This run uses the ASAP7 PDK with modified .lib files. The gates' delay, capacitance and power values were changed, so the results differ from those of the original ASAP7. The other PDK files (.lef, .gds, wire RC) are unchanged.

$ cat src/rtl/pf_sched_pkg.sv
// Shared types and width helpers for the pf_sched parity-flag scheduler.
package pf_sched_pkg;

    // Scheduler FSM states.
    typedef enum logic [1:0] {
        IDLE  = 2'd0,
        SHIFT = 2'd1,
        DONE  = 2'd2
    } state_e;

    // $clog2 with a floor of 1, so a counter or index always has at least one bit.
    function automatic int clog2_min1(input int n);
        return (n <= 2) ? 1 : $clog2(n);
    endfunction

endpackage

$ cat src/rtl/pf_sched_rr.sv
// Combinational round-robin picker: first asserted request at or after ptr_i,
// wrapping modulo N_REQ.
module rr_pick
    import pf_sched_pkg::*;
#(
    parameter int N_REQ = 4
) (
    input  logic [N_REQ-1:0]             req_i,
    input  logic [clog2_min1(N_REQ)-1:0] ptr_i,
    output logic [N_REQ-1:0]             gnt_o,
    output logic [clog2_min1(N_REQ)-1:0] idx_o,
    output logic                         any_o
);

    localparam int IW = clog2_min1(N_REQ);

    logic [IW-1:0] pos;

    // Walk the rotated request order from ptr_i and keep the first hit.
    always_comb begin
        gnt_o = '0;
        idx_o = '0;
        any_o = 1'b0;
        pos   = '0;
        for (int k = 0; k < N_REQ; k++) begin
            pos = IW'((int'(ptr_i) + k) % N_REQ);
            if (!any_o && req_i[pos]) begin
                any_o      = 1'b1;
                gnt_o[pos] = 1'b1;
                idx_o      = pos;
            end
        end
    end

endmodule

$ cat src/rtl/pf_sched.sv
// Round-robin scheduler sharing one serial parity/ones-count evaluator among
// N_REQ requesters. A job shifts the winner's operand one bit per cycle, then
// publishes ones count and PF/NF with a one-cycle ack to the winner.
// Valid/ready: a requester holds i_req (with stable i_data) until it sees its
// o_ack bit; dropping i_req mid-job aborts the job with no ack and no result.
module pf_sched
    import pf_sched_pkg::*;
#(
    parameter int BITS  = 4,
    parameter int N_REQ = 4
) (
    input  logic                         i_clk,
    input  logic                         i_rsn,
    input  logic [N_REQ-1:0]             i_req,
    input  logic [N_REQ*BITS-1:0]        i_data,
    output logic [N_REQ-1:0]             o_gnt,
    output logic [N_REQ-1:0]             o_ack,
    output logic                         o_busy,
    output logic                         o_valid,
    output logic [clog2_min1(N_REQ)-1:0] o_id,
    output logic [$clog2(BITS+1)-1:0]    o_ones,
    output logic                         o_pf,
    output logic                         o_nf,
    output logic [1:0]                   o_state
);

    localparam int IW = clog2_min1(N_REQ);
    localparam int CW = clog2_min1(BITS);
    localparam int OW = $clog2(BITS + 1);
    localparam logic [CW-1:0] CNT_LAST = CW'(BITS - 1);

    state_e            state_q, state_d;
    logic [N_REQ-1:0]  gnt_q, gnt_d;
    logic [IW-1:0]     id_q, id_d;
    logic [IW-1:0]     ptr_q, ptr_d;
    logic [BITS-1:0]   sh_q, sh_d;
    logic [CW-1:0]     cnt_q, cnt_d;
    logic [OW-1:0]     acc_q, acc_d;
    logic              par_q, par_d;
    logic [OW-1:0]     ones_q, ones_d;
    logic              pf_q, pf_d;

    logic [N_REQ-1:0]  pick_gnt;
    logic [IW-1:0]     pick_idx;
    logic              pick_any;
    logic [BITS-1:0]   win_data;
    logic [OW-1:0]     acc_nxt;
    logic              par_nxt;
    logic              req_held;
    logic [IW-1:0]     ptr_inc;

    rr_pick #(.N_REQ(N_REQ)) u_pick (
        .req_i (i_req),
        .ptr_i (ptr_q),
        .gnt_o (pick_gnt),
        .idx_o (pick_idx),
        .any_o (pick_any)
    );

    // Operand of the round-robin winner, selected from the flat data bus.
    always_comb begin
        win_data = '0;
        for (int i = 0; i < N_REQ; i++) begin
            if (pick_idx == IW'(i)) win_data = i_data[i*BITS +: BITS];
        end
    end

    assign acc_nxt  = acc_q + OW'(sh_q[0]);
    assign par_nxt  = par_q ^ sh_q[0];
    assign req_held = |(i_req & gnt_q);
    assign ptr_inc  = IW'((int'(id_q) + 1) % N_REQ);

    // Next-state and datapath control; every register holds unless changed.
    always_comb begin
        state_d = state_q;
        gnt_d   = gnt_q;
        id_d    = id_q;
        ptr_d   = ptr_q;
        sh_d    = sh_q;
        cnt_d   = cnt_q;
        acc_d   = acc_q;
        par_d   = par_q;
        ones_d  = ones_q;
        pf_d    = pf_q;
        case (state_q)
            IDLE: begin
                if (pick_any) begin
                    state_d = SHIFT;
                    gnt_d   = pick_gnt;
                    id_d    = pick_idx;
                    sh_d    = win_data;
                    cnt_d   = '0;
                    acc_d   = '0;
                    par_d   = 1'b0;
                end
            end
            SHIFT: begin
                if (!req_held) begin
                    // Abort: the pointer still moves past the abandoned requester.
                    state_d = IDLE;
                    gnt_d   = '0;
                    ptr_d   = ptr_inc;
                end else begin
                    sh_d  = sh_q >> 1;
                    cnt_d = cnt_q + CW'(1);
                    acc_d = acc_nxt;
                    par_d = par_nxt;
                    if (cnt_q == CNT_LAST) begin
                        // Results include the last bit shifted on this edge.
                        state_d = DONE;
                        ones_d  = acc_nxt;
                        pf_d    = par_nxt;
                    end
                end
            end
            DONE: begin
                state_d = IDLE;
                gnt_d   = '0;
                ptr_d   = ptr_inc;
            end
            default: begin
                state_d = IDLE;
                gnt_d   = '0;
            end
        endcase
    end

    // State and datapath registers; reset discards any in-flight job.
    always_ff @(posedge i_clk or negedge i_rsn) begin
        if (!i_rsn) begin
            state_q <= IDLE;
            gnt_q   <= '0;
            id_q    <= '0;
            ptr_q   <= '0;
            sh_q    <= '0;
            cnt_q   <= '0;
            acc_q   <= '0;
            par_q   <= 1'b0;
            ones_q  <= '0;
            pf_q    <= 1'b0;
        end else begin
            state_q <= state_d;
            gnt_q   <= gnt_d;
            id_q    <= id_d;
            ptr_q   <= ptr_d;
            sh_q    <= sh_d;
            cnt_q   <= cnt_d;
            acc_q   <= acc_d;
            par_q   <= par_d;
            ones_q  <= ones_d;
            pf_q    <= pf_d;
        end
    end

    assign o_gnt   = gnt_q;
    assign o_ack   = (state_q == DONE) ? gnt_q : '0;
    assign o_valid = (state_q == DONE);
    assign o_busy  = (state_q != IDLE);
    assign o_id    = id_q;
    assign o_ones  = ones_q;
    assign o_pf    = pf_q;
    assign o_nf    = ~pf_q;
    assign o_state = state_q;

endmodule

$ cat config.mk
export PLATFORM = asap7
export DESIGN_NAME = pf_sched
export DESIGN_NICKNAME = d
export VERILOG_FILES = /design/src/rtl/pf_sched_pkg.sv /design/src/rtl/pf_sched_rr.sv /design/src/rtl/pf_sched.sv
export SDC_FILE = /design/constraint.sdc
export NUM_CORES = 1
export LEC_CHECK = 0
export ABC_AREA = 1
export ABC_CLOCK_PERIOD_IN_PS = 538
export BUFFER_PORTS_ARGS = -buffer_cell BUFx2_ASAP7_75t_R
export CAP_MARGIN = 5
export CORE_UTILIZATION = 57
export CORNER = TC
export DETAILED_ROUTE_END_ITERATION = 12
export GPL_TIMING_DRIVEN = 0
export PLACE_DENSITY = 0.78
export SLEW_MARGIN = 20
export SYNTH_ARGS = -nofsm -noshare
export SYNTH_HDL_FRONTEND = slang
export SYNTH_HIERARCHICAL = 1
export SYNTH_MINIMUM_KEEP_SIZE = 0
export SYNTH_SLANG_ARGS = --single-unit
export TC_NLDM_LIB_FILES = /design/modified/asap7sc7p5t_AO_RVT_TT_nldm_211120.lib /design/modified/asap7sc7p5t_INVBUF_RVT_TT_nldm_220122.lib /design/modified/asap7sc7p5t_OA_RVT_TT_nldm_211120.lib /design/modified/asap7sc7p5t_SIMPLE_RVT_TT_nldm_211120.lib /design/modified/asap7sc7p5t_SEQ_RVT_TT_nldm_220123.lib
$ cat constraint.sdc
# times in ps, capacitances in fF
create_clock -name i_clk -period 538 [get_ports i_clk]
set_input_delay 80.7 -clock i_clk [delete_from_list [all_inputs] [get_ports i_clk]]
set_output_delay 80.7 -clock i_clk [all_outputs]
set_load 2 [all_outputs]
$ cat asap7_excerpts/config.mk
# From asap7/config.mk (excerpt)
# A value set with ?= is a default, which the design's own settings replace.
export DONT_USE_CELLS          = *x1p*_ASAP7* *xp*_ASAP7*
export DONT_USE_CELLS          += SDF* ICG*
export IO_PLACER_H             ?= M4
export IO_PLACER_V             ?= M5
export MIN_ROUTING_LAYER       ?= M2
export MIN_CLK_ROUTING_LAYER   ?= M4
export MAX_ROUTING_LAYER       ?= M7
$ cat asap7_excerpts/tech.lef
# From asap7/lef/asap7_tech_1x_201209.lef (excerpt)
LAYER M2
  TYPE ROUTING ;
  DIRECTION HORIZONTAL ;
  WIDTH 0.018 ;
  PITCH 0.045 0.036 ;
END M2
LAYER M3
  TYPE ROUTING ;
  DIRECTION VERTICAL ;
  PITCH 0.036 ;
  WIDTH 0.018 ;
END M3
LAYER M4
  TYPE ROUTING ;
  DIRECTION HORIZONTAL ;
  PITCH 0.048 ;
  WIDTH 0.024 ;
END M4
LAYER M5
  TYPE ROUTING ;
  DIRECTION VERTICAL ;
  PITCH 0.048 ;
  WIDTH 0.024 ;
END M5
LAYER M6
  TYPE ROUTING ;
  DIRECTION HORIZONTAL ;
  PITCH 0.064 ;
  WIDTH 0.032 ;
END M6
LAYER M7
  TYPE ROUTING ;
  DIRECTION VERTICAL ;
  PITCH 0.064 ;
  WIDTH 0.032 ;
  TYPE ROUTING ;
  DIRECTION VERTICAL ;
END M7
# From asap7/lef/asap7sc7p5t_28_R_1x_220121a.lef (excerpt)
SITE asap7sc7p5t
  CLASS CORE ;
  SIZE 0.054 BY 0.270 ;
END asap7sc7p5t
$ cat asap7_excerpts/setRC.tcl
# From asap7/setRC.tcl (excerpt)
# Resistance in kohm and capacitance in fF, per um of wire. Final timing uses extracted values instead.
set_layer_rc -layer M2 -resistance 4.62311E-02 -capacitance 1.84542E-01
set_layer_rc -layer M3 -resistance 3.63251E-02 -capacitance 1.53955E-01
set_layer_rc -layer M4 -resistance 2.03083E-02 -capacitance 1.89434E-01
set_layer_rc -layer M5 -resistance 1.93005E-02 -capacitance 1.71593E-01
set_layer_rc -layer M6 -resistance 1.18619E-02 -capacitance 1.76146E-01
set_layer_rc -layer M7 -resistance 1.25311E-02 -capacitance 1.47030E-01
set_wire_rc -signal -resistance 3.23151E-02 -capacitance 1.73323E-01
set_wire_rc -clock -resistance 5.13971E-02 -capacitance 1.44549E-01
$ cat asap7_excerpts/modified/cells.lib
/* Modified .lib (not the original ASAP7 values) */
/* An excerpt, not the whole library; the values are the modified ones that the flow read. It holds,
   for a selection of cell families, the type with the most total area after synthesis of run 1.
   Some cells of the worst setup path after layout of run 1 are included. Some of that path's arcs
   have their delay table, with only the index points near the path's slews and loads. Of an arc's
   conditions, only those that set its delay on the path are kept. The other tables are samples, cut
   to their first index points. Units and nominal conditions, the same in each file, are given once.
   Everything else is left out. */
/* /design/modified/asap7sc7p5t_AO_RVT_TT_nldm_211120.lib (modified) */
library (asap7sc7p5t_AO_RVT_TT_nldm_211120) {
  delay_model : table_lookup;
  capacitive_load_unit (1,ff);
  leakage_power_unit : "1pW";
  time_unit : "1ps";
  voltage_unit : "1V";
  input_threshold_pct_fall : 50;
  input_threshold_pct_rise : 50;
  nom_voltage : 0.7;
  output_threshold_pct_fall : 50;
  output_threshold_pct_rise : 50;
  slew_lower_threshold_pct_fall : 10;
  slew_lower_threshold_pct_rise : 10;
  slew_upper_threshold_pct_fall : 90;
  slew_upper_threshold_pct_rise : 90;
  lu_table_template (delay_template_7x7_x1) {
    variable_1 : input_net_transition;
    variable_2 : total_output_net_capacitance;
  }
  power_lut_template (power_template_7x7_x1) {
    variable_1 : input_transition_time;
    variable_2 : total_output_net_capacitance;
  }
  cell (AOI21x1_ASAP7_75t_R) {
    area : 0.11664;
    leakage_power () {
      value : 297.084;
    }
    pin (Y) {
      direction : output;
      function : "(!A1 * !B) + (!A2 * !B)";
      timing () {
        related_pin : "B";
        timing_sense : negative_unate;
        timing_type : combinational;
        when : "(A1 * !A2)";
        cell_rise (delay_template_7x7_x1) {
          index_1 ("5, 10, 20, 40, 80");
          index_2 ("0.36, 0.72, 1.44, 2.88, 5.76, 11.52");
          values ( \
            "8.09783, 9.45401, 12.1161, 17.3357, 27.6537, 48.1752", \
            "9.48032, 10.8138, 13.5242, 18.7789, 29.0964, 49.6422", \
            "12.0309, 13.6902, 16.4893, 21.6837, 32.035, 52.6352", \
            "15.4906, 17.6364, 21.4289, 27.6799, 38.1851, 58.6485", \
            "19.9687, 22.9069, 27.953, 36.3745, 49.8147, 71.3257" \
          );
        }
      }
      internal_power () {
        related_pin : "B";
        when : "(!A1 * !A2)";
        rise_power (power_template_7x7_x1) {
          index_1 ("5, 10");
          index_2 ("0.36, 0.72");
          values ( \
            "0.238438, 0.242148", \
            "0.233037, 0.237652" \
          );
        }
      }
    }
    pin (A1) {
      direction : input;
      capacitance : 1.04577;
      rise_capacitance : 1.0329;
      fall_capacitance : 1.04577;
    }
    pin (A2) {
      direction : input;
      capacitance : 0.905492;
      rise_capacitance : 0.905492;
      fall_capacitance : 0.904717;
    }
    pin (B) {
      direction : input;
      capacitance : 1.06631;
      rise_capacitance : 1.06631;
      fall_capacitance : 1.06446;
    }
  }
}
/* /design/modified/asap7sc7p5t_INVBUF_RVT_TT_nldm_220122.lib (modified) */
library (asap7sc7p5t_INVBUF_RVT_TT_nldm_211120) {
  lu_table_template (delay_template_7x7_x1) {
    variable_1 : input_net_transition;
    variable_2 : total_output_net_capacitance;
  }
  cell (BUFx12f_ASAP7_75t_R) {
    area : 0.26244;
    leakage_power () {
      value : 1064.11;
    }
    pin (Y) {
      direction : output;
      function : "A";
    }
    pin (A) {
      direction : input;
      capacitance : 2.7646;
      rise_capacitance : 2.7646;
      fall_capacitance : 2.76286;
    }
  }
  cell (BUFx4f_ASAP7_75t_R) {
    area : 0.11664;
    pin (Y) {
      direction : output;
      function : "A";
      timing () {
        related_pin : "A";
        timing_sense : positive_unate;
        timing_type : combinational;
        cell_rise (delay_template_7x7_x1) {
          index_1 ("40, 80");
          index_2 ("2.88, 5.76, 11.52");
          values ( \
            "37.176, 41.9205, 50.4451", \
            "46.9972, 51.8407, 60.369" \
          );
        }
      }
    }
    pin (A) {
      direction : input;
      capacitance : 1.18494;
      rise_capacitance : 1.18494;
      fall_capacitance : 1.18442;
    }
  }
  cell (INVx1_ASAP7_75t_R) {
    area : 0.04374;
    leakage_power () {
      value : 68.5528;
    }
    pin (Y) {
      direction : output;
      function : "!A";
      timing () {
        related_pin : "A";
        timing_sense : negative_unate;
        timing_type : combinational;
        cell_fall (delay_template_7x7_x1) {
          index_1 ("20, 40");
          index_2 ("0.72, 1.44, 2.88, 5.76");
          values ( \
            "15.5634, 20.5964, 28.3386, 42.6534", \
            "20.4343, 27.4468, 37.8581, 53.9755" \
          );
        }
      }
    }
    pin (A) {
      direction : input;
      capacitance : 0.787309;
      rise_capacitance : 0.787309;
      fall_capacitance : 0.786952;
    }
  }
}
/* /design/modified/asap7sc7p5t_OA_RVT_TT_nldm_211120.lib (modified) */
library (asap7sc7p5t_OA_RVT_TT_nldm_211120) {
  lu_table_template (delay_template_7x7_x1) {
    variable_1 : input_net_transition;
    variable_2 : total_output_net_capacitance;
  }
  cell (OAI21x1_ASAP7_75t_R) {
    area : 0.11664;
    leakage_power () {
      value : 163.899;
    }
    pin (Y) {
      direction : output;
      function : "(!A1 * !A2) + (!B)";
      timing () {
        related_pin : "A1";
        timing_sense : negative_unate;
        timing_type : combinational;
        cell_rise (delay_template_7x7_x1) {
          index_1 ("5, 10, 20");
          index_2 ("0.72, 1.44");
          values ( \
            "10.5382, 13.445", \
            "12.0856, 15.0215", \
            "15.2951, 18.3835" \
          );
        }
      }
    }
    pin (A1) {
      direction : input;
      capacitance : 1.07903;
      rise_capacitance : 1.07903;
      fall_capacitance : 1.06414;
    }
    pin (A2) {
      direction : input;
      capacitance : 0.923922;
      rise_capacitance : 0.923922;
      fall_capacitance : 0.923849;
    }
    pin (B) {
      direction : input;
      capacitance : 1.21317;
      rise_capacitance : 1.21109;
      fall_capacitance : 1.21317;
    }
  }
}
/* /design/modified/asap7sc7p5t_SIMPLE_RVT_TT_nldm_211120.lib (modified) */
library (asap7sc7p5t_SIMPLE_RVT_TT_nldm_211120) {
  lu_table_template (delay_template_7x7_x1) {
    variable_1 : input_net_transition;
    variable_2 : total_output_net_capacitance;
  }
  power_lut_template (power_template_7x7_x1) {
    variable_1 : input_transition_time;
    variable_2 : total_output_net_capacitance;
  }
  cell (AND2x2_ASAP7_75t_R) {
    area : 0.08748;
    leakage_power () {
      value : 332.525;
    }
    pin (Y) {
      direction : output;
      function : "(A * B)";
      timing () {
        related_pin : "A";
        timing_sense : positive_unate;
        timing_type : combinational;
        cell_rise (delay_template_7x7_x1) {
          index_1 ("5, 10, 20");
          index_2 ("1.44, 2.88, 5.76");
          values ( \
            "28.0589, 33.2329, 42.2223", \
            "29.8079, 34.9664, 43.9904", \
            "33.1414, 38.291, 47.292" \
          );
        }
      }
    }
    pin (A) {
      direction : input;
      capacitance : 0.570325;
      rise_capacitance : 0.570325;
      fall_capacitance : 0.554722;
    }
    pin (B) {
      direction : input;
      capacitance : 0.62106;
      rise_capacitance : 0.620709;
      fall_capacitance : 0.62106;
    }
  }
  cell (NAND2x1_ASAP7_75t_R) {
    area : 0.08748;
    leakage_power () {
      value : 131.379;
    }
    pin (Y) {
      direction : output;
      function : "(!A) + (!B)";
      timing () {
        related_pin : "A";
        timing_sense : negative_unate;
        timing_type : combinational;
        cell_fall (delay_template_7x7_x1) {
          index_1 ("10, 20, 40");
          index_2 ("1.44, 2.88");
          values ( \
            "9.84654, 13.5972", \
            "11.8268, 15.8289", \
            "14.6782, 19.3564" \
          );
        }
      }
      internal_power () {
        related_pin : "B";
        rise_power (power_template_7x7_x1) {
          index_1 ("5, 10");
          index_2 ("0.72, 1.44");
          values ( \
            "0.190017, 0.197576", \
            "0.182542, 0.188464" \
          );
        }
      }
    }
    pin (A) {
      direction : input;
      capacitance : 1.21793;
      rise_capacitance : 1.21793;
      fall_capacitance : 1.17338;
    }
    pin (B) {
      direction : input;
      capacitance : 1.21811;
      rise_capacitance : 1.21628;
      fall_capacitance : 1.21811;
    }
  }
  cell (NOR2x1_ASAP7_75t_R) {
    area : 0.08748;
    leakage_power () {
      value : 157.561;
    }
    pin (Y) {
      direction : output;
      function : "(!A * !B)";
      timing () {
        related_pin : "A";
        timing_sense : negative_unate;
        timing_type : combinational;
        cell_rise (delay_template_7x7_x1) {
          index_1 ("20, 40");
          index_2 ("5.76, 11.52");
          values ( \
            "36.0462, 60.0723", \
            "41.8419, 65.9247" \
          );
        }
      }
    }
    pin (A) {
      direction : input;
      capacitance : 0.921251;
      rise_capacitance : 0.886644;
      fall_capacitance : 0.921251;
    }
    pin (B) {
      direction : input;
      capacitance : 0.935806;
      rise_capacitance : 0.935806;
      fall_capacitance : 0.933533;
    }
  }
  cell (OR2x2_ASAP7_75t_R) {
    area : 0.08748;
    leakage_power () {
      value : 256.818;
    }
    pin (Y) {
      direction : output;
      function : "(A) + (B)";
      timing () {
        related_pin : "A";
        timing_sense : positive_unate;
        timing_type : combinational;
        cell_rise (delay_template_7x7_x1) {
          index_1 ("5, 10, 20");
          index_2 ("1.44, 2.88, 5.76");
          values ( \
            "17.7556, 20.9932, 26.7849", \
            "19.4486, 22.7015, 28.4958", \
            "22.6801, 25.891, 31.683" \
          );
        }
      }
    }
    pin (A) {
      direction : input;
      capacitance : 0.592859;
      rise_capacitance : 0.579686;
      fall_capacitance : 0.592859;
    }
    pin (B) {
      direction : input;
      capacitance : 0.609294;
      rise_capacitance : 0.609294;
      fall_capacitance : 0.607884;
    }
  }
  cell (TIEHIx1_ASAP7_75t_R) {
    area : 0.04374;
    leakage_power () {
      value : 1.0785;
    }
    pin (H) {
      direction : output;
      function : "1";
    }
  }
  cell (XOR2x2_ASAP7_75t_R) {
    area : 0.16038;
    leakage_power () {
      value : 433.124;
    }
    pin (Y) {
      direction : output;
      function : "(A * !B) + (!A * B)";
      timing () {
        related_pin : "A";
        timing_sense : positive_unate;
        timing_type : combinational;
        when : "!B";
        cell_rise (delay_template_7x7_x1) {
          index_1 ("5, 10, 20");
          index_2 ("1.44, 2.88");
          values ( \
            "26.8769, 31.4351", \
            "28.2844, 32.8394", \
            "30.8941, 35.428" \
          );
        }
      }
    }
    pin (A) {
      direction : input;
      capacitance : 1.01292;
      rise_capacitance : 0.923062;
      fall_capacitance : 1.01292;
    }
    pin (B) {
      direction : input;
      capacitance : 1.06923;
      rise_capacitance : 1.06923;
      fall_capacitance : 1.06077;
    }
  }
}
/* /design/modified/asap7sc7p5t_SEQ_RVT_TT_nldm_220123.lib (modified) */
library (asap7sc7p5t_SEQ_RVT_TT_nldm_220123) {
  lu_table_template (delay_template_7x7) {
    variable_1 : input_net_transition;
    variable_2 : total_output_net_capacitance;
  }
  power_lut_template (passive_power_template_7x1) {
    variable_1 : input_transition_time;
  }
  cell (DFFASRHQNx1_ASAP7_75t_R) {
    area : 0.37908;
    leakage_power () {
      value : 323.182;
    }
    pin (QN) {
      direction : output;
      function : "IQN";
      timing () {
        related_pin : "CLK";
        timing_sense : non_unate;
        timing_type : rising_edge;
        cell_fall (delay_template_7x7) {
          index_1 ("40, 80");
          index_2 ("0.72, 1.44, 2.88");
          values ( \
            "64.3041, 70.2595, 79.5334", \
            "72.6669, 78.6421, 87.9186" \
          );
        }
      }
    }
    pin (CLK) {
      direction : input;
      capacitance : 0.425867;
      rise_capacitance : 0.425867;
      fall_capacitance : 0.424208;
      internal_power () {
        when : "(!D * !RESETN * !SETN * !QN)";
        rise_power (passive_power_template_7x1) {
          index_1 ("5, 10, 20");
          values ( \
            "0.464604, 0.459548, 0.451057" \
          );
        }
      }
    }
    pin (D) {
      direction : input;
      capacitance : 0.516745;
      rise_capacitance : 0.516745;
      fall_capacitance : 0.514055;
    }
    pin (RESETN) {
      direction : input;
      capacitance : 0.680607;
      rise_capacitance : 0.680607;
      fall_capacitance : 0.678338;
    }
    pin (SETN) {
      direction : input;
      capacitance : 0.993094;
      rise_capacitance : 0.991061;
      fall_capacitance : 0.993094;
    }
    ff (IQN,IQNN) {
      clear : "!SETN";
      clocked_on : "CLK";
      next_state : "!D";
      preset : "!RESETN";
    }
  }
}
Results with the modified .lib:
## Use of the excerpt's cells after synthesis of run 1

Instances and area:

| cell | count | area (um2) |
|---|---|---|
| DFFASRHQNx1 | 24 | 9.098 |
| NAND2x1 | 40 | 3.499 |
| AOI21x1 | 28 | 3.266 |
| OAI21x1 | 21 | 2.449 |
| NOR2x1 | 27 | 2.362 |
| INVx1 | 39 | 1.706 |
| XOR2x2 | 5 | 0.802 |
| BUFx12f | 2 | 0.525 |
| AND2x2 | 2 | 0.175 |
| OR2x2 | 2 | 0.175 |
| TIEHIx1 | 1 | 0.044 |
| types not in the excerpt (15) | 54 | 7.028 |
| total | 245 | 31.128 |

## Worst setup path after layout of run 1, arc by arc

With extracted wires. A load is pins plus wire; the timer also models wire resistance, so a delay can differ from the table's value at that load.

- Path kind: register to register
- Launch clock arrival: 70.9 ps

Arcs:

| cell | arc | edges | input wire delay (ps) | slew at the input (ps) | load capacitance (fF) | arc delay (ps) |
|---|---|---|---|---|---|---|
| DFFASRHQNx1 | CLK to QN | rise to fall | 0.0 | 53.9 | 1.57 | 74.0 |
| INVx2 | A to Y | fall to rise | 0.1 | 29.4 | 5.58 | 36.1 |
| BUFx12f | A to Y | rise to rise | 0.7 | 47.5 | 14.97 | 41.7 |
| BUFx12f | A to Y | rise to rise | 2.7 | 27.1 | 11.78 | 34.1 |
| NAND2x1 | A to Y | rise to fall | 0.3 | 20.8 | 2.28 | 14.2 |
| NAND2x1 | B to Y | fall to rise | 0.1 | 29.1 | 1.42 | 17.3 |
| NAND2x1 | A to Y | rise to fall | 0.1 | 18.9 | 2.01 | 13.1 |
| AOI21x1 | B to Y | fall to rise | 0.2 | 17.0 | 9.82 | 44.6 |
| NAND2x1 | B to Y | rise to fall | 0.9 | 87.4 | 2.61 | 26.1 |
| NAND2x1 | B to Y | fall to rise | 0.2 | 32.6 | 0.92 | 15.6 |
| INVx1 | A to Y | rise to fall | 0.1 | 24.5 | 2.04 | 25.5 |
| NOR2x1 | A to Y | fall to rise | 0.1 | 30.1 | 7.17 | 44.4 |
| BUFx4f | A to Y | rise to rise | 0.6 | 74.3 | 11.46 | 58.0 |
| NOR3x1 | C to Y | rise to fall | 1.8 | 44.7 | 1.17 | 27.6 |
| AOI21x1 | B to Y | fall to rise | 0.1 | 28.6 | 0.60 | 14.7 |

- Arrival time: 566.0 ps
- Required time: 589.3 ps
- Setup slack: 23.3 ps

Results with the modified .lib:
==> impl_metrics.xml, run 1 <==
<?xml version="1.0" encoding="UTF-8"?>
<metrics>
  <group name="status">
    <metric name="status" unit="">complete, no violations</metric>
  </group>
  <group name="sta">
    <metric name="max_transition_margin" unit="%">58.5</metric>
    <metric name="post-route-min-period" unit="ps">515</metric>
    <metric name="timing_max_transition_violations_final" unit="">0</metric>
    <metric name="finalHoldViolCount" unit="">0</metric>
    <metric name="unrepaired_setup_endpoints_after_global_routing" unit="">no</metric>
    <metric name="final.setup.worst_slack" unit="ps">23.3</metric>
    <metric name="tightestPinTransition" unit="ps">133</metric>
    <metric name="clock_skew" unit="ps">6.54</metric>
    <metric name="layout_worst_path_cycle_share" unit="%">95.7</metric>
    <metric name="max_clock_freq" unit="MHz">1940</metric>
    <metric name="setup_viol" unit="">0</metric>
  </group>
  <group name="routing">
    <metric name="avgViaCountPerCell" unit="">5.85</metric>
    <metric name="drc" unit="">0</metric>
    <metric name="wl_per_cell" unit="µm">1.41</metric>
    <metric name="route.m4.wl" unit="µm">47</metric>
    <metric name="number_of_vias_in_the_routed_layout" unit="">2140</metric>
    <metric name="iter_0_drt_violations" unit="">56</metric>
    <metric name="drt-m2-wl" unit="µm">197</metric>
    <metric name="detailed_routing_iteration_count_for_the_pre_antenna_repair_pass" unit="">3</metric>
    <metric name="detailroute.wirelength.m3" unit="µm">252</metric>
    <metric name="postRouteWirelength" unit="µm">516</metric>
    <metric name="drtAntennaViolNets" unit="">0</metric>
  </group>
  <group name="placement">
    <metric name="dp.final_hpwl" unit="µm">435</metric>
    <metric name="dp_worst_setup_slack" unit="ps">-7.15</metric>
    <metric name="cell_count_post_placement" unit="">362</metric>
    <metric name="gp_congestion" unit="">0.538</metric>
    <metric name="port_buffer_cells" unit="">40</metric>
  </group>
  <group name="power">
    <metric name="pwr_density_cell" unit="nW/µm²">16600</metric>
    <metric name="power_leakage" unit="nW">36.8</metric>
    <metric name="vdd.ir_drop.worst" unit="mV">3.95</metric>
    <metric name="post-layout-total-power" unit="µW">612</metric>
  </group>
  <group name="worst_setup_path">
    <metric name="arrival" unit="ps">566</metric>
    <metric name="timing.critical_path.fanout_max" unit="">10</metric>
    <metric name="critical_path.startpoint_type" unit="">flop</metric>
    <metric name="worst_ep_required_time" unit="ps">589</metric>
    <metric name="endpoint_kind" unit="">flop</metric>
    <metric name="critical_path_class" unit="">flop to flop</metric>
  </group>
  <group name="die">
    <metric name="io_pins" unit="">41</metric>
    <metric name="row_count" unit="">27</metric>
    <metric name="effective_utilization_at_floorplan" unit="%">58.1</metric>
    <metric name="die_height" unit="µm">9.39</metric>
    <metric name="core_area" unit="µm²">53.5</metric>
    <metric name="die-width" unit="µm">9.39</metric>
    <metric name="die_area" unit="µm²">88.2</metric>
  </group>
  <group name="job">
    <metric name="cap_violations" unit="">0</metric>
  </group>
  <group name="layout">
    <metric name="antenna_cells_inserted" unit="">0</metric>
    <metric name="area_delta_synth_final" unit="%">18.7</metric>
    <metric name="drive_above_1_share" unit="%">24.7</metric>
    <metric name="layout_common_cells" unit="">44 x BUFx2_ASAP7_75t_R, 40 x NAND2x1_ASAP7_75t_R, 38 x INVx1_ASAP7_75t_R</metric>
    <metric name="post-route-util" unit="%">69.0</metric>
    <metric name="stdcell_count" unit="">366</metric>
    <metric name="mostFrequentLayoutCell" unit="">BUFx2_ASAP7_75t_R</metric>
    <metric name="design.final.nets" unit="">335</metric>
  </group>
  <group name="cts">
    <metric name="clockBufferDepth" unit="">2</metric>
    <metric name="tritoncts" unit="">built</metric>
    <metric name="worst_skew_pair.late_latency" unit="ps">71</metric>
    <metric name="cts_inserted_buffers" unit="">3</metric>
    <metric name="clkSinkCount" unit="">24</metric>
    <metric name="cts_setup_buffers" unit="">0</metric>
    <metric name="cts.reportedPaths.clkPinSlew" unit="ps">54</metric>
    <metric name="htree_levels" unit="">1</metric>
    <metric name="cts_root_buffer" unit="">BUFx2_ASAP7_75t_R</metric>
    <metric name="cts_hold_buf" unit="">0</metric>
  </group>
  <group name="global_route">
    <metric name="globalRoute.totalOverflow" unit="">0</metric>
    <metric name="grt_pass1_vias" unit="">2139</metric>
    <metric name="grt_max_degree" unit="">25</metric>
    <metric name="grt_pass1_wl" unit="µm">914</metric>
    <metric name="grt_util_all_layers" unit="%">7.73</metric>
  </group>
  <group name="synth">
    <metric name="synth_cells" unit="">245</metric>
    <metric name="yosys_register_bits" unit="">24</metric>
    <metric name="yosysUniqueCellTypes" unit="">26</metric>
    <metric name="synth_seq_area_share" unit="%">29.2</metric>
    <metric name="synth_area_per_cell" unit="µm²">0.127</metric>
    <metric name="synth_warnings" unit="">33</metric>
    <metric name="mappedNetlistArea" unit="µm²">31.1</metric>
  </group>
  <group name="worst_hold_path">
    <metric name="hold_path_class" unit="">input pin to async pin</metric>
  </group>
</metrics>
-- layout make-up --
| type | count | area (µm²) |
|---|---|---|
| multi-input combinational | 168 | 18.8 |
| tap | 54 | 1.57 |
| clock buffer | 3 | 0.219 |
| fill | 297 | 16.6 |
| timing repair buffer | 40 | 2.92 |
| inverter | 46 | 2.22 |
| buffer | 6 | 1.01 |
| tie | 24 | 1.05 |
| clock inverter | 1 | 0.0437 |
| sequential | 24 | 9.10 |
-- flip-flops by register name, indices dropped and copies added, names as in the netlist --
signal   cells
sh_q         4
o_ones       3
o_gnt        4
cnt_q        2
ptr_q        2
o_id         2
acc_q        3
o_pf         1
o_state      2
par_q        1
-- worst paths after layout --
check | from | to | slack (ps) | depth (start not counted)
min in group i_clk | i_data[11] | sh_q[3]$_DFFE_PN0P_ | 37 | 4
max in group asynchronous | i_rsn | o_id[0]$_DFFE_PN0P_ | 478 | 1
setup / recovery | ptr_q[0]$_DFFE_PN0P_ | sh_q[1]$_DFFE_PN0P_ | 23 | 14
hold reg to reg | o_ones[0]$_DFFE_PN0P_ | o_ones[0]$_DFFE_PN0P_ | 56 | 1
hold / removal | i_rsn | o_ones[2]$_DFFE_PN0P_ | 28 | 1
setup reg to reg | ptr_q[0]$_DFFE_PN0P_ | sh_q[1]$_DFFE_PN0P_ | 23 | 14
-- critical path, stage by stage (launching register included) --
cell and delay, ps:
DFFASRHQNx1_ASAP7_75t_R 74, INVx2_ASAP7_75t_R 36, BUFx12f_ASAP7_75t_R 42, BUFx12f_ASAP7_75t_R 34
NAND2x1_ASAP7_75t_R 14, NAND2x1_ASAP7_75t_R 17, NAND2x1_ASAP7_75t_R 13, AOI21x1_ASAP7_75t_R 45
NAND2x1_ASAP7_75t_R 26, NAND2x1_ASAP7_75t_R 16, INVx1_ASAP7_75t_R 26, NOR2x1_ASAP7_75t_R 44
BUFx4f_ASAP7_75t_R 58, NOR3x1_ASAP7_75t_R 28, AOI21x1_ASAP7_75t_R 15
-- report_power, final --
group	internal, mW	switching [mW]	total, mW
combinational	0.167	0.266	0.432
sequential	0.137	0.0212	0.158
clock	0.00687	0.0151	0.0220
-- Yosys cell counts --
library cell	n	area share, %
INVx1_ASAP7_75t_R	39	5.5
XNOR2x2_ASAP7_75t_R	1	0.52
NOR2x1_ASAP7_75t_R	27	7.6
AOI22x1_ASAP7_75t_R	6	2.8
AND2x2_ASAP7_75t_R	2	0.56
NAND2x2_ASAP7_75t_R	2	0.94
OAI22x1_ASAP7_75t_R	1	0.47
OR4x1_ASAP7_75t_R	1	0.33
INVx2_ASAP7_75t_R	4	0.75
BUFx2_ASAP7_75t_R	2	0.47
INVx4_ASAP7_75t_R	2	0.56
XOR2x2_ASAP7_75t_R	5	2.6
AO21x1_ASAP7_75t_R	5	1.4
OA21x2_ASAP7_75t_R	3	0.98
TIEHIx1_ASAP7_75t_R	1	0.14
NOR2x2_ASAP7_75t_R	4	1.9
BUFx6f_ASAP7_75t_R	2	0.94
NOR3x1_ASAP7_75t_R	4	2.1
BUFx12f_ASAP7_75t_R	2	1.7
OAI21x1_ASAP7_75t_R	21	7.9
AOI21x1_ASAP7_75t_R	28	10
INVx3_ASAP7_75t_R	1	0.23
NAND3x1_ASAP7_75t_R	16	8.2
DFFASRHQNx1_ASAP7_75t_R	24	29
OR2x2_ASAP7_75t_R	2	0.56
NAND2x1_ASAP7_75t_R	40	11
-- metal layers --
| layer | GRT usage (%) | up-vias | part of all wire (%) |
|---|---|---|---|
| M7 | 0 | - | 0 |
| M6 | 0 | 0 | 0 |
| M5 | 2.29 | 0 | 3.5 |
| M4 | 2.42 | 20 | 9.1 |
| M3 | 15.3 | 90 | 49 |
| M2 | 17.6 | 1146 | 38 |
| M1 | - | 884 | - |
-- stage by stage --
step | cell area, µm² | setup TNS, ps | hold WS [ps]
after floorplan | 32.1 | 0 | 56.6
final | 37.0 | 0 | 27.6
after CTS | 36.9 | 0 | 29.2
after global routing | 37.0 | 0 | 28.3
after global placement | 36.6 | -14.0 | 57.9
after detailed placement | 36.6 | -14.0 | 58.6
-- what timing repair did --
| item | in CTS | in global routing |
|---|---|---|
| setup endpoints to repair | 2 | 14 |
| resized for setup | 1 | 3 |
| hold endpoints to repair | 0 | 0 |
-- logic make-up after synthesis --
group	Yosys count	synth area share, %
and+or+nand+nor	98	33.4
xor gates and xnor gates	6	3.09
AOI/OAI and AO/OA	64	24.0
other	1	0.141
buffers and inverters	52	10.1
DFF	24	29.2
No activity file was read; power rests on OpenSTA's default activity.
==> inputs of run 2 (changes only) <==
--- a/config.mk
+++ b/config.mk
@@ -13,11 +13,9 @@
 export CORNER = TC
 export DETAILED_ROUTE_END_ITERATION = 12
 export GPL_TIMING_DRIVEN = 0
-export PLACE_DENSITY = 0.78
+export PLACE_DENSITY = 0.82
 export SLEW_MARGIN = 20
 export SYNTH_ARGS = -nofsm -noshare
 export SYNTH_HDL_FRONTEND = slang
-export SYNTH_HIERARCHICAL = 1
-export SYNTH_MINIMUM_KEEP_SIZE = 0
 export SYNTH_SLANG_ARGS = --single-unit
 export TC_NLDM_LIB_FILES = /design/modified/asap7sc7p5t_AO_RVT_TT_nldm_211120.lib /design/modified/asap7sc7p5t_INVBUF_RVT_TT_nldm_220122.lib /design/modified/asap7sc7p5t_OA_RVT_TT_nldm_211120.lib /design/modified/asap7sc7p5t_SIMPLE_RVT_TT_nldm_211120.lib /design/modified/asap7sc7p5t_SEQ_RVT_TT_nldm_220123.lib
Results with the modified .lib:
==> run 2 against run 1 <==
Compared with the run above:
- clock skew barely moved
- first-iteration DRC count decreased by 14%
- sequential share of layout area grew 1.7 points
- highest routed layer unchanged
==> impl_metrics.xml, run 2 <==
<?xml version="1.0" encoding="UTF-8"?>
<metrics>
  <group name="power">
    <metric name="power_leakage" unit="nW">34.2</metric>
    <metric name="p_int" unit="µW">339</metric>
    <metric name="clock_power_share" unit="%">3.4</metric>
    <metric name="power.sequential.fraction" unit="%">24.9</metric>
    <metric name="vdd.ir_drop.worst" unit="mV">3.92</metric>
    <metric name="post-layout-total-power" unit="µW">626</metric>
    <metric name="power.share.switching" unit="%">45.9</metric>
    <metric name="pwr_density_cell" unit="nW/µm²">18100</metric>
    <metric name="pwr-share-comb" unit="%">71.6</metric>
    <metric name="net_switching_component_of_the_power" unit="µW">288</metric>
  </group>
  <group name="routing">
    <metric name="drtAntennaViolNets" unit="">0</metric>
    <metric name="postRouteWirelength" unit="µm">517</metric>
    <metric name="iter_0_drt_violations" unit="">48</metric>
    <metric name="avgViaCountPerCell" unit="">6.08</metric>
    <metric name="detailed_routing_iteration_count_for_the_pre_antenna_repair_pass" unit="">3</metric>
    <metric name="number_of_vias_in_the_routed_layout" unit="">2121</metric>
    <metric name="wl_per_cell" unit="µm">1.48</metric>
    <metric name="drc" unit="">0</metric>
  </group>
  <group name="layout">
    <metric name="layout_common_cells" unit="">45 x BUFx2_ASAP7_75t_R, 37 x NAND2x1_ASAP7_75t_R, 36 x INVx1_ASAP7_75t_R</metric>
    <metric name="layout.filler_cells" unit="">300</metric>
    <metric name="post-route-util" unit="%">69.7</metric>
    <metric name="area_delta_synth_final" unit="%">19.7</metric>
    <metric name="antenna_cells_inserted" unit="">0</metric>
    <metric name="design.final.nets" unit="">320</metric>
    <metric name="mostFrequentLayoutCell" unit="">BUFx2_ASAP7_75t_R</metric>
    <metric name="drive_above_1_share" unit="%">27.6</metric>
    <metric name="final_design_area_no_fill" unit="µm²">34.6</metric>
    <metric name="multiInputGateArea" unit="µm²">16.9</metric>
    <metric name="stdcell_count" unit="">349</metric>
    <metric name="regArea" unit="µm²">9.10</metric>
  </group>
  <group name="die">
    <metric name="effective_utilization_at_floorplan" unit="%">58.2</metric>
    <metric name="die-width" unit="µm">9.12</metric>
    <metric name="io_pins" unit="">41</metric>
    <metric name="core_area" unit="µm²">49.7</metric>
    <metric name="die_area" unit="µm²">83.2</metric>
    <metric name="die_height" unit="µm">9.12</metric>
    <metric name="row_count" unit="">26</metric>
  </group>
  <group name="job">
    <metric name="cap_violations" unit="">0</metric>
  </group>
  <group name="worst_setup_path">
    <metric name="path_common_cell" unit="">NAND2x1_ASAP7_75t_R</metric>
    <metric name="endpoint_kind" unit="">flop</metric>
    <metric name="worstPathCellList" unit="">BUFx6f, BUFx6f, NAND2x1, NAND2x1, NAND2x1, AOI21x1, AO21x2, INVx5, NOR2x2, INVx2, OA21x2, OAI21x1, NAND2x1</metric>
    <metric name="critical_path_class" unit="">flop to flop</metric>
    <metric name="arrival" unit="ps">482</metric>
    <metric name="timing.critical_path.fanout_max" unit="">10</metric>
    <metric name="critical_path.startpoint_type" unit="">flop</metric>
    <metric name="worst_ep_required_time" unit="ps">597</metric>
    <metric name="critical_path.max_stage_delay" unit="ps">83</metric>
    <metric name="cell_at_the_slowest_stage_of_the_critical_path" unit="">DFFASRHQNx1_ASAP7_75t_R</metric>
  </group>
  <group name="cts">
    <metric name="cts.reportedPaths.clkPinSlew" unit="ps">52</metric>
    <metric name="worst_skew_pair.late_latency" unit="ps">70</metric>
    <metric name="clkSinkCount" unit="">24</metric>
    <metric name="cts_hold_buf" unit="">0</metric>
    <metric name="cts_setup_buffers" unit="">0</metric>
    <metric name="cts_inserted_buffers" unit="">3</metric>
    <metric name="tritoncts" unit="">built</metric>
    <metric name="clockBufferDepth" unit="">2</metric>
    <metric name="cts_root_buffer" unit="">BUFx2_ASAP7_75t_R</metric>
    <metric name="htree_levels" unit="">1</metric>
    <metric name="cts_resized" unit="">0</metric>
  </group>
  <group name="synth">
    <metric name="mappedNetlistArea" unit="µm²">28.9</metric>
    <metric name="yosysUniqueCellTypes" unit="">27</metric>
    <metric name="synth_cells" unit="">230</metric>
    <metric name="synth_largest_area_cell" unit="">DFFASRHQNx1_ASAP7_75t_R</metric>
    <metric name="synth_seq_area_share" unit="%">31.5</metric>
    <metric name="synth_area_per_cell" unit="µm²">0.126</metric>
    <metric name="synth.top_cells.by_count" unit="">37 x NAND2x1_ASAP7_75t_R, 35 x INVx1_ASAP7_75t_R, 24 x DFFASRHQNx1_ASAP7_75t_R</metric>
    <metric name="post-synth-top-count-cell" unit="">NAND2x1_ASAP7_75t_R</metric>
    <metric name="synth.top_cells.by_area" unit="">DFFASRHQNx1_ASAP7_75t_R 31%, NAND2x1_ASAP7_75t_R 11%, NOR2x1_ASAP7_75t_R 7.0%, OAI21x1_ASAP7_75t_R 6.1%, NAND3x1_ASAP7_75t_R 5.5%</metric>
    <metric name="yosys_register_bits" unit="">24</metric>
    <metric name="fraction_of_synthesized_cell_area_taken_by_the_top_area_cell_type" unit="%">31.5</metric>
    <metric name="ys.flop_type" unit="">DFFASRHQNx1_ASAP7_75t_R</metric>
    <metric name="synth_warnings" unit="">1</metric>
    <metric name="async_flop_share" unit="%">100</metric>
  </group>
  <group name="placement">
    <metric name="dp.final_hpwl" unit="µm">427</metric>
    <metric name="gp_congestion" unit="">0.504</metric>
    <metric name="place_area" unit="µm²">34.3</metric>
    <metric name="port_buffer_cells" unit="">40</metric>
    <metric name="dp_worst_setup_slack" unit="ps">118</metric>
    <metric name="cell_count_post_placement" unit="">345</metric>
  </group>
  <group name="sta">
    <metric name="hold-worst-slack" unit="ps">28.1</metric>
    <metric name="setup_viol" unit="">0</metric>
    <metric name="tightestPinTransition" unit="ps">135</metric>
    <metric name="clock_skew" unit="ps">6.54</metric>
    <metric name="layout_worst_path_cycle_share" unit="%">78.7</metric>
    <metric name="finalHoldViolCount" unit="">0</metric>
    <metric name="max_clock_freq" unit="MHz">2360</metric>
    <metric name="final.setup.worst_slack" unit="ps">115</metric>
    <metric name="tns" unit="ps">0</metric>
    <metric name="unrepaired_setup_endpoints_after_global_routing" unit="">no</metric>
    <metric name="post-route-min-period" unit="ps">423</metric>
    <metric name="max_transition_margin" unit="%">58.0</metric>
    <metric name="timing_max_transition_violations_final" unit="">0</metric>
  </group>
  <group name="global_route">
    <metric name="grt_pass1_vias" unit="">2016</metric>
    <metric name="grt_util_all_layers" unit="%">8.01</metric>
    <metric name="grt_pass1_wl" unit="µm">896</metric>
    <metric name="grt_max_degree" unit="">25</metric>
    <metric name="globalRoute.totalOverflow" unit="">0</metric>
  </group>
  <group name="worst_hold_path">
    <metric name="hold_path_class" unit="">input pin to async pin</metric>
  </group>
  <group name="status">
    <metric name="status" unit="">complete, no violations</metric>
  </group>
</metrics>
## run 2: metal layers
| metal | global-route usage, % | vias up | wire (µm) |
|---|---|---|---|
| M2 | 19.7 | 1144 | 218 |
| M1 | - | 846 | - |
| M4 | 2.87 | 11 | 52 |
| M6 | 0 | 0 | 0 |
| M5 | 1.10 | 0 | 7 |
| M3 | 15.4 | 120 | 239 |
| M7 | 0 | - | 0 |
## run 2: power by group through the flow
| stage | Sequential, mW | Combinational [mW] | Clock, mW |
|---|---|---|---|
| final | 0.156 | 0.448 | 0.0215 |
| after global routing | 0.158 | 0.469 | 0.0231 |
| after CTS | 0.156 | 0.450 | 0.0220 |
| after detailed placement | 0.160 | 0.449 | 0 |
| after global placement | 0.159 | 0.444 | 0 |
| after floorplan | 0.158 | 0.396 | 0 |
## run 2: area by class of cell
cell class | count | area share [%]
tie | 24 | 3.03
multi-input combinational | 157 | 48.9
buffer | 8 | 2.78
tap | 52 | 4.38
timing repair buffer | 40 | 8.43
clock buffer | 3 | 0.632
sequential | 24 | 26.3
inverter | 40 | 5.39
clock inverter | 1 | 0.126
## run 2: path summary, 6_finish.rpt
kind / startpoint / end / slack, ps / cells past startpoint
max in group asynchronous: i_rsn / ptr_q[0]$_DFFE_PN0P_ / 476 / 1
hold reg to reg: sh_q[1]$_DFFE_PN0P_ / sh_q[1]$_DFFE_PN0P_ / 69 / 2
hold / removal: i_rsn / o_pf$_DFFE_PN0P_ / 28 / 1
setup reg to reg: ptr_q[0]$_DFFE_PN0P_ / sh_q[2]$_DFFE_PN0P_ / 115 / 13
setup / recovery: ptr_q[0]$_DFFE_PN0P_ / sh_q[2]$_DFFE_PN0P_ / 115 / 13
min in group i_clk: i_data[10] / sh_q[2]$_DFFE_PN0P_ / 44 / 4
## run 2: worst max-delay path: cells and delay by family, from the launching register on
family	cells	cell delay [ps]
buf+inv	4	137
simple gates	5	91
flops	1	83
compound gates	4	97
## run 2: cell families (layout without fill, tap and decap cells)
family,after synthesis,count (layout),synth area share (%)
AO/OA/AOI/OAI,62,62,23.8
XOR/XNOR,7,7,3.88
buffers and inverters,48,92,9.79
flip-flops,24,24,31.5
other,1,24,0.151
AND/OR/NAND/NOR,88,88,30.9
